**src/rtl/mips_muldiv.sv**
```systemverilog
// mips_muldiv: MIPS HI/LO unit with iterative shift-add multiply, restoring divide and MTHI/MTLO.
// Define MULDIV_FAST_MULT_EN to make MULT/MULTU single-cycle combinational multiplies.
module mips_muldiv #(
  parameter int WIDTH = 32
) (
  input  logic             clk,
  input  logic             reset,
  input  logic             clk_enable,
  input  logic             start,
  input  logic [2:0]       op,
  input  logic [WIDTH-1:0] op_a,
  input  logic [WIDTH-1:0] op_b,
  output logic             busy,
  output logic             done,
  output logic             div_by_zero,
  output logic [WIDTH-1:0] hi,
  output logic [WIDTH-1:0] lo
);
  localparam int CNT_W = $clog2(WIDTH) + 1;
  localparam logic [CNT_W-1:0] LAST_ITER = CNT_W'(WIDTH - 1);

  localparam logic [2:0] OP_MULT  = 3'b000;
  localparam logic [2:0] OP_MULTU = 3'b001;
  localparam logic [2:0] OP_DIV   = 3'b010;
  localparam logic [2:0] OP_DIVU  = 3'b011;
  localparam logic [2:0] OP_MTHI  = 3'b100;
  localparam logic [2:0] OP_MTLO  = 3'b101;

  typedef enum logic [1:0] {S_IDLE, S_RUN, S_FIX, S_DONE} state_t;

  state_t state, state_nx;

  logic [CNT_W-1:0] cnt;
  logic             is_div_q;
  logic             neg_res_q;
  logic             neg_rem_q;
  logic [WIDTH-1:0] b_mag_q;
  logic [WIDTH-1:0] acc_hi;
  logic [WIDTH-1:0] acc_lo;
  logic             dbz_q;

  // Request decode
  logic             is_mul, is_div, is_mt, op_signed, accept, div_zero;
  logic             a_neg, b_neg;
  logic [WIDTH-1:0] a_mag, b_mag;

  assign is_mul    = (op == OP_MULT) || (op == OP_MULTU);
  assign is_div    = (op == OP_DIV)  || (op == OP_DIVU);
  assign is_mt     = (op == OP_MTHI) || (op == OP_MTLO);
  assign op_signed = (op == OP_MULT) || (op == OP_DIV);
  assign accept    = clk_enable && start && (state == S_IDLE) && (is_mul || is_div || is_mt);
  assign div_zero  = is_div && (op_b == '0);
  assign a_neg     = op_signed && op_a[WIDTH-1];
  assign b_neg     = op_signed && op_b[WIDTH-1];
  // The most-negative value negates to itself, which is its correct unsigned magnitude.
  assign a_mag     = a_neg ? -op_a : op_a;
  assign b_mag     = b_neg ? -op_b : op_b;

  // One iteration of shift-add multiply or restoring divide
  logic [WIDTH:0] mul_sum, div_sh, div_diff;
  logic           div_ge;

  assign mul_sum  = {1'b0, acc_hi} + (acc_lo[0] ? {1'b0, b_mag_q} : '0);
  assign div_sh   = {acc_hi, acc_lo[WIDTH-1]};
  assign div_ge   = div_sh >= {1'b0, b_mag_q};
  assign div_diff = div_sh - {1'b0, b_mag_q};

  // Sign correction applied in FIX
  logic [2*WIDTH-1:0] prod_mag, prod_fix;
  logic [WIDTH-1:0]   quo_fix, rem_fix;

  assign prod_mag = {acc_hi, acc_lo};
  assign prod_fix = neg_res_q ? -prod_mag : prod_mag;
  assign quo_fix  = neg_res_q ? -acc_lo : acc_lo;
  assign rem_fix  = neg_rem_q ? -acc_hi : acc_hi;

`ifdef MULDIV_FAST_MULT_EN
  logic [2*WIDTH-1:0] fast_mag, fast_fix;

  assign fast_mag = {{WIDTH{1'b0}}, a_mag} * {{WIDTH{1'b0}}, b_mag};
  assign fast_fix = (a_neg ^ b_neg) ? -fast_mag : fast_mag;
`endif

  always_ff @(posedge clk or posedge reset) begin
    if (reset)           state <= S_IDLE;
    else if (clk_enable) state <= state_nx;
  end

  always_comb begin
    // NOTE: default first so every path assigns state_nx and no latch is inferred.
    state_nx = state;
    case (state)
      S_IDLE: begin
        if (accept) begin
          if (is_mt || div_zero) state_nx = S_DONE;
`ifdef MULDIV_FAST_MULT_EN
          else if (is_mul)       state_nx = S_DONE;
`endif
          else                   state_nx = S_RUN;
        end
      end
      S_RUN:   if (cnt == LAST_ITER) state_nx = S_FIX;
      S_FIX:   state_nx = S_DONE;
      S_DONE:  state_nx = S_IDLE;
      default: state_nx = S_IDLE;
    endcase
  end

  // NOTE: sequential state uses non-blocking assignments so every register samples pre-edge values.
  always_ff @(posedge clk or posedge reset) begin
    if (reset) begin
      cnt       <= '0;
      is_div_q  <= 1'b0;
      neg_res_q <= 1'b0;
      neg_rem_q <= 1'b0;
      b_mag_q   <= '0;
      acc_hi    <= '0;
      acc_lo    <= '0;
      dbz_q     <= 1'b0;
      hi        <= '0;
      lo        <= '0;
    end else if (clk_enable) begin
      case (state)
        S_IDLE: begin
          if (accept) begin
            cnt       <= '0;
            is_div_q  <= is_div;
            neg_res_q <= a_neg ^ b_neg;
            neg_rem_q <= a_neg;
            b_mag_q   <= b_mag;
            acc_hi    <= '0;
            acc_lo    <= a_mag;
            dbz_q     <= div_zero;
            if (op == OP_MTHI) hi <= op_a;
            if (op == OP_MTLO) lo <= op_a;
`ifdef MULDIV_FAST_MULT_EN
            if (is_mul) {hi, lo} <= fast_fix;
`endif
          end
        end
        S_RUN: begin
          cnt <= cnt + 1'b1;
          if (is_div_q) begin
            acc_hi <= div_ge ? div_diff[WIDTH-1:0] : div_sh[WIDTH-1:0];
            acc_lo <= {acc_lo[WIDTH-2:0], div_ge};
          end else begin
            acc_hi <= mul_sum[WIDTH:1];
            acc_lo <= {mul_sum[0], acc_lo[WIDTH-1:1]};
          end
        end
        S_FIX: begin
          if (is_div_q) begin
            hi <= rem_fix;
            lo <= quo_fix;
          end else begin
            {hi, lo} <= prod_fix;
          end
        end
        S_DONE:  dbz_q <= 1'b0;
        default: ;
      endcase
    end
  end

  assign busy        = (state == S_RUN) || (state == S_FIX);
  assign done        = (state == S_DONE);
  assign div_by_zero = dbz_q;

endmodule

```
**config.mk**
```make
export PLATFORM = asap7
export DESIGN_NAME = mips_muldiv
export DESIGN_NICKNAME = d
export VERILOG_FILES = /design/src/rtl/mips_muldiv.sv
export SDC_FILE = /design/constraint.sdc
export NUM_CORES = 1
export LEC_CHECK = 0
export ABC_AREA = 1
export BUFFER_PORTS_ARGS = -buffer_cell BUFx2_ASAP7_75t_R
export CAP_MARGIN = 40
export CORE_UTILIZATION = 45
export CORNER = BC
export CTS_BUF_LIST = BUFx2_ASAP7_75t_R
export DETAILED_ROUTE_END_ITERATION = 10
export GPL_TIMING_DRIVEN = 0
export SLEW_MARGIN = 20
export SYNTH_ARGS = -nofsm -noshare
export SYNTH_HDL_FRONTEND = slang
export SYNTH_SLANG_ARGS = --single-unit
```
**constraint.sdc**
```tcl
# times in ps, capacitances in fF
create_clock -name clk -period 660 [get_ports clk]
set_input_delay 132 -clock clk [delete_from_list [all_inputs] [get_ports clk]]
set_output_delay 132 -clock clk [all_outputs]
set_load 2 [all_outputs]
```
==> results of run 1 <==
[per-stage QoR]
stage          hold slack [ps]  total power, mW  worst slack (ps)
2_1_floorplan             38.2             4.45               204
4_1_cts                   39.7             5.31               230
6_report                  39.7             5.35               236
5_1_grt                   40.6             5.51               214
3_5_place_dp              39.5             5.08               274
3_3_place_gp              39.4             5.06              54.4
[cell type report]
class	count	area share [%]
multi-input cells	2078	63.2
well taps	246	2.07
clock buffers	17	0.357
clock inverters	15	0.646
plain buffers	152	3.85
tie cells	172	2.17
inverters	445	5.70
repair buffers	141	3.24
flip-flops and latches	172	18.8
[sequential cells by signal, summed over array words and instances, names as in the netlist]
register and count:
lo 32, hi 32, div_by_zero 1, b_mag_q 32, cnt 6, neg_rem_q 1
is_div_q 1, state 2, acc_lo 32, neg_res_q 1, acc_hi 32
[cells in the mapped netlist, types with 8 or more instances]
library cell	number
AND2x2	106
AND3x1	77
AND4x1	15
AO21x1	285
AOI21x1	239
AOI22x1	46
BUFx2	100
BUFx3	24
BUFx4f	10
BUFx6f	13
DFFASRHQNx1	172
INVx1	424
INVx2	20
NAND2x1	283
NAND2x2	24
NAND3x1	35
NOR2x1	336
NOR2x2	15
NOR3x1	11
OA21x2	119
OA22x2	13
OAI21x1	281
OR2x2	20
OR3x1	8
OR4x1	9
XNOR2x2	34
XOR2x2	98
[kinds of logic (layout without fill, tap and decap cells)]
group,Yosys count,after routing,synth area share (%)
flops,172,172,20.5
simple gates,943,943,27.9
other cells,1,172,0.0138
compound gates,995,995,34.0
fa+ha+maj,5,5,0.252
buf+inv,597,770,10.4
xor+xnor,135,135,6.82
[power groups by stage]
stage | clock, mW | combinational, mW | sequential [mW]
floorplan | 0 | 3.63 | 0.813
global placement | 0 | 4.21 | 0.857
detailed placement | 0 | 4.24 | 0.848
CTS | 0.228 | 4.25 | 0.836
global route | 0.239 | 4.43 | 0.849
finish | 0.226 | 4.28 | 0.839
[critical path: cells and delay by family (launching register included)]
kind | cells | cell delay, ps
buffers and inverters | 4 | 96
DFF | 1 | 63
and+or+nand+nor | 2 | 52
[worst min path at each step]
stage / startpoint / end / slack [ps]
after floorplan: cnt[0]$_DFFE_PP0P_ / cnt[0]$_DFFE_PP0P_ / 38
after global placement: cnt[0]$_DFFE_PP0P_ / cnt[0]$_DFFE_PP0P_ / 39
after detailed placement: lo[13]$_DFFE_PP0P_ / lo[13]$_DFFE_PP0P_ / 40
after CTS: lo[13]$_DFFE_PP0P_ / lo[13]$_DFFE_PP0P_ / 40
after global routing: lo[13]$_DFFE_PP0P_ / lo[13]$_DFFE_PP0P_ / 41
final: lo[12]$_DFFE_PP0P_ / lo[12]$_DFFE_PP0P_ / 40
[metal layers]
metal  wire length (um)  up-vias  GRT usage [%]  part of all wire (%)
M7                    0        -              0                     0
M6                    1        0              0                 0.010
M5                  231        5           2.55                   2.3
M4                 1210      175           4.69                    12
M3                 4580     1938           27.3                    46
M2                 3860    15000           35.4                    39
M1                    -     9696              -                     -
[placed cells by master, fill, tap and decap left out, types with 9 or more instances in the layout]
| master | count |
|---|---|
| INVx1 | 423 |
| NOR2x1 | 336 |
| AO21x1 | 285 |
| NAND2x1 | 283 |
| OAI21x1 | 281 |
| BUFx2 | 254 |
| AOI21x1 | 239 |
| DFFASRHQNx1 | 172 |
| TIEHIx1 | 172 |
| OA21x2 | 119 |
| AND2x2 | 106 |
| XOR2x2 | 98 |
| AND3x1 | 77 |
| AOI22x1 | 46 |
| NAND3x1 | 35 |
| XNOR2x2 | 34 |
| BUFx3 | 24 |
| NAND2x2 | 24 |
| INVx2 | 22 |
| OR2x2 | 20 |
| NOR2x2 | 15 |
| AND4x1 | 15 |
| BUFx6f | 13 |
| OA22x2 | 13 |
| NOR3x1 | 11 |
| BUFx4f | 10 |
| OR4x1 | 9 |
==> impl_metrics.yaml, run 1 <==
job:
  maxCapViolCount: 0
cells_and_area:
  fin_nets: 3252
  finish.utilization_pct: 49.5
  antenna_cells: 0
  final_cells: 3438
  drive_above_1_share_pct: 24.6
  area_delta_synth_final_pct: 9.26
  finish.instance_area_um2: 347
  regArea_um2: 65.2
  multi_input_area_um2: 220
  final.fill_count: 4032
grt:
  grt_pass1_vias: 23000
  overflow: 0
  grt_max_degree: 44
  grt_pass1_wl_mm: 14.2
  globalRouteTotalUtil_pct: 14.3
timing:
  worst_pin_slew_ps: 112
  max_freq_ghz: 2.36
  hold_viol_final: 0
  fin_crit_sh_pct: 64.3
  period_minus_slack_ps: 424
  slew_viol_final: 0
  tns_ps: 0
  skew_ps: 15.3
  relSlewSlack_pct: 65.0
  finalSetupViolCount: 0
  grt_setup_unrepaired: "no"
setup_path:
  critPathRequiredTime_ps: 528
  cp-endpoint: "busy"
  cp_max_fo: 10
  crit_type: "register to output pin"
  reg2reg_depth: 16
  critPathArrivalTime_ps: 292
  cp-end-kind: "output pin"
  slowest_stage: "DFFASRHQNx1"
  path_cells: "INVx1 > NOR2x1 > INVx1 > BUFx2 > NAND2x1 > BUFx2"
  rrSetupSlack_ps: 301
  r2r-end: "acc_hi[19]$_DFFE_PP0P_"
  cp_slowest_stage_delay_ps: 63
  cp-start-kind: "register"
  r2r_start: "acc_lo[0]$_DFFE_PP0P_"
  critPathLaunch: "state[0]$_DFFE_PP0P_"
cts:
  cts-htree-levels: 4
  post-cts-setup-buffer-count: 0
  root_buffer: "BUFx2"
  cts.sinks: 172
  cts_resized: 0
  hold_buffers: 0
  path_clk_slew_ps: 38
  cts_buffers: 17
  cts_buffer_depth: 2
  cts_tree: "done"
  worstSkewPairLatency_ps: 83
floorplanning:
  die_area_um2: 817
  core-area_um2: 702
  die_width_um: 28.6
  initial_utilization_pct: 45.3
  rows: 98
  die_height_um: 28.6
  io_pins: 138
placement:
  dpl_cell_area_um2: 344
  dpl.hpwl_mm: 8.29
  dp.cells: 3406
  io_buffer_count: 137
  gp_congestion: 0.665
detailed_routing:
  drt_pass1_iterations: 6
  ant_nets: 0
  route.detailed.wl_per_inst_um: 2.87
  via_per_inst: 7.81
  totalWireLength_mm: 9.88
  route.detailed.drc: 0
  dr_total_vias: 26800
  first_iter_violations: 449
synthesis:
  synth_seq_area_share_pct: 20.5
  synth_top_area_share_pct: 20.5
  yosysTopAreaCell: "DFFASRHQNx1"
  synth-main-ff-cell: "DFFASRHQNx1"
  netlist_instances: 2848
  synthArstFlopShare_pct: 100
  ys_types: 46
  ys_ff_latch: 172
  postSynthAreaPerCell_um2: 0.112
  synth_area_leaders: "DFFASRHQNx1 21%, OAI21x1 10%, NOR2x1 9.2%"
  syn_area_um2: 318
  yosysWarnings: 1
pwr:
  switching_share_pct: 55.8
  clkPwrFrac_pct: 4.2
  switching_power_mw: 2.98
  seqPwrFrac_pct: 15.7
  leakagePower_nw: 201
  power.density_nw_per_um2: 15400
  peakVddDrop_uv: 4300
  p_int_mw: 2.36
  p_comb_share_pct: 80.1
min_path:
  holdPathStages: 1
  min_path_type: "register to register"
run_status:
  status: "finished clean"
Power figures use the tool's default switching activity.
==> run 2, diff against run 1 <==
ABC_AREA = 0   (was 1)
PLACE_DENSITY = 0.67   (was default)
clock period = 380 ps   (was 660 ps; I/O delays follow)
==> run 2 against run 1 <==
Net effect:
- setup slack worse by 230 ps
- clock power up 94%
- non-clock buffer count up 23
- register-to-register slack worse by 300 ps
- die area down 15%
- worst hold slack worse by 30 ps
- synthesized cell count down 24%
- sequential power up 78%
- sequential share of layout area up 3.1 points
- global-route usage down 0.49 points
- critical path depth up 7
- largest cell class unchanged
==> impl_metrics.yaml, run 2 <==
floorplanning:
  rows: 90
  die_area_um2: 697
  core-area_um2: 592
  initial_utilization_pct: 45.3
  die_width_um: 26.4
  die_height_um: 26.4
  io_pins: 138
detailed_routing:
  dr_total_vias: 22900
  ant_nets: 0
  first_iter_violations: 605
  drt_pass1_iterations: 4
  via_per_inst: 8.51
  route.detailed.wl_per_inst_um: 3.06
  route.detailed.drc: 0
  totalWireLength_mm: 8.22
cells_and_area:
  layout_commonest_cell: "BUFx2"
  final_cell_mix: "309 x BUFx2, 230 x XNOR2x2, 200 x AO21x1, 174 x INVx1"
  area_delta_synth_final_pct: 11.4
  final_cells: 2688
  drive_above_1_share_pct: 46.1
  antenna_cells: 0
  final.fill_count: 3138
  fin_nets: 2568
  multi_input_area_um2: 183
  regArea_um2: 65.2
cts:
  cts-htree-levels: 4
  cts.sinks: 172
  cts_buffer_depth: 2
  path_clk_slew_ps: 41
  worstSkewPairLatency_ps: 80
  cts_buffers: 17
  cts_tree: "done"
  root_buffer: "BUFx2"
setup_path:
  crit_type: "register to register"
  cp-start-kind: "register"
  cp_max_fo: 10
  cp-end-kind: "register"
  critPathRequiredTime_ps: 440
  critPathArrivalTime_ps: 437
  r2r_start: "b_mag_q[16]$_DFFE_PP0P_"
  rrSetupSlack_ps: 4
  r2r-end: "acc_hi[20]$_DFFE_PP0P_"
  reg2reg_depth: 13
  critPathLaunch: "b_mag_q[16]$_DFFE_PP0P_"
  cp-endpoint: "acc_hi[20]$_DFFE_PP0P_"
timing:
  hold_viol_final: 0
  period_minus_slack_ps: 376
  grt_setup_unrepaired: "no"
  skew_ps: 12.2
  relSlewSlack_pct: 49.8
  fin_crit_sh_pct: 99.1
  finalSetupViolCount: 0
  slew_viol_final: 0
  worst_pin_slew_ps: 161
  max_freq_ghz: 2.66
  worst_slack_ps: 3.58
pwr:
  power.density_nw_per_um2: 29500
  peakVddDrop_uv: 7750
  leakagePower_nw: 188
placement:
  gp_congestion: 0.646
  dpl.hpwl_mm: 6.61
  pre_cts_ws_ps: -73.2
  io_buffer_count: 136
  dp.cells: 2644
synthesis:
  ys_ff_latch: 172
  synthArstFlopShare_pct: 100
  yosysMostFrequentCell: "XNOR2x2"
  ys_types: 43
  synth_seq_area_share_pct: 24.3
  yosysWarnings: 1
  netlist_instances: 2155
  synth_top_area_share_pct: 24.3
  yosys-top-cells-count: "230 x XNOR2x2, 201 x AO21x1, 177 x INVx1"
  syn_area_um2: 268
  postSynthAreaPerCell_um2: 0.124
  yosysTopAreaCell: "DFFASRHQNx1"
  synth-main-ff-cell: "DFFASRHQNx1"
  synth_area_leaders: "DFFASRHQNx1 24%, XNOR2x2 14%, AO21x1 6.6%"
grt:
  overflow: 0
  grt_pass1_wl_mm: 11.7
  globalRouteTotalUtil_pct: 13.8
  grt_max_degree: 70
  grt_pass1_vias: 19600
min_path:
  hold_start: "op_b[23]"
  min_path_type: "input pin to register"
job:
  maxCapViolCount: 0
run_status:
  status: "finished clean"
## run 2: cell types whose count changed after synthesis, moves of 150 or more
cell     delta
INVx1     -247
OAI21x1   -252
NAND2x1   -159
XNOR2x2   +196
NOR2x1    -278
AOI21x1   -150
## run 2: kinds of logic (layout without fill, tap and decap cells)
family | Yosys count | in the layout | share of synthesized area [%]
buffers and inverters | 343 | 525 | 7.40
adder cells (fa/ha/maj) | 41 | 41 | 2.06
AND/OR/NAND/NOR | 664 | 664 | 22.8
AO/OA/AOI/OAI | 677 | 677 | 28.0
other | 1 | 172 | 0.0163
XOR/XNOR | 257 | 257 | 15.4
flip-flops | 172 | 172 | 24.3
## run 2: stage by stage
stage                     util [%]  setup TNS (ps)  power, mW  area (um^2)  hold WS, ps
after floorplan                  -           -90.0       7.32          277         37.3
after global placement        49.3            -944       8.24          292         39.3
after detailed placement      49.4           -1016       8.28          293         39.6
after CTS                     50.3          -0.343       8.71          298         8.22
after global routing          50.4               0       9.04          298         1.03
final                         50.4               0       8.82          298         10.0
## run 2: area by class of cell
class | count | area share (%)
timing repair buffer | 155 | 4.05
multi-input combinational | 1639 | 61.4
sequential | 172 | 21.8
inverter | 177 | 2.62
clock buffer | 17 | 0.415
clock inverter | 15 | 1.28
buffer | 161 | 4.13
tap | 180 | 1.76
tie | 172 | 2.52
## run 2: worst min path at each step
| stage | endpoint | slack [ps] | cells past startpoint |
|---|---|---|---|
| floorplan | div_by_zero$_DFFE_PP0P_ | 37 | 1 |
| global placement | lo[29]$_DFFE_PP0P_ | 39 | 1 |
| detailed placement | lo[2]$_DFFE_PP0P_ | 40 | 1 |
| CTS | acc_hi[25]$_DFFE_PP0P_ | 8 | 3 |
| global route | b_mag_q[23]$_DFFE_PP0P_ | 1 | 3 |
| finish | b_mag_q[23]$_DFFE_PP0P_ | 10 | 3 |
## run 2: routing by layer
| metal | track usage, % | wire (um) | vias up |
|---|---|---|---|
| M1 | - | - | 8034 |
| M2 | 32.9 | 2980 | 12700 |
| M3 | 27.0 | 3910 | 1913 |
| M4 | 3.49 | 1030 | 204 |
| M5 | 3.95 | 293 | 8 |
| M6 | 0 | 8 | 2 |
| M7 | 0.0319 | 0 | - |
## run 2: where the power goes
part	switching (mW)	internal (mW)
Sequential	0.306	1.18
Combinational	3.28	3.61
Clock	0.326	0.113
## run 2: worst max-delay path, cell delays in order, from the launching register on
cell         delay (ps)
DFFASRHQNx1          44
BUFx2                28
XNOR2x2              31
AND4x1               29
AND3x1               22
AND4x1               25
AO221x1              19
AO21x1               27
OR2x2                20
BUFx2                27
BUFx4f               25
AND2x2               17
XNOR2x2              20
AO221x1              20
## run 2: repair_timing
action | 4_1_cts | 5_1_grt
gates cloned | 1 | 0
endpoints found under the setup margin | 17 | 11
endpoints found under the hold margin | 8 | 4
pin swaps | 6 | 7
hold buffers | 1 | 1
resized for setup | 7 | 8
setup buffers | 6 | 8
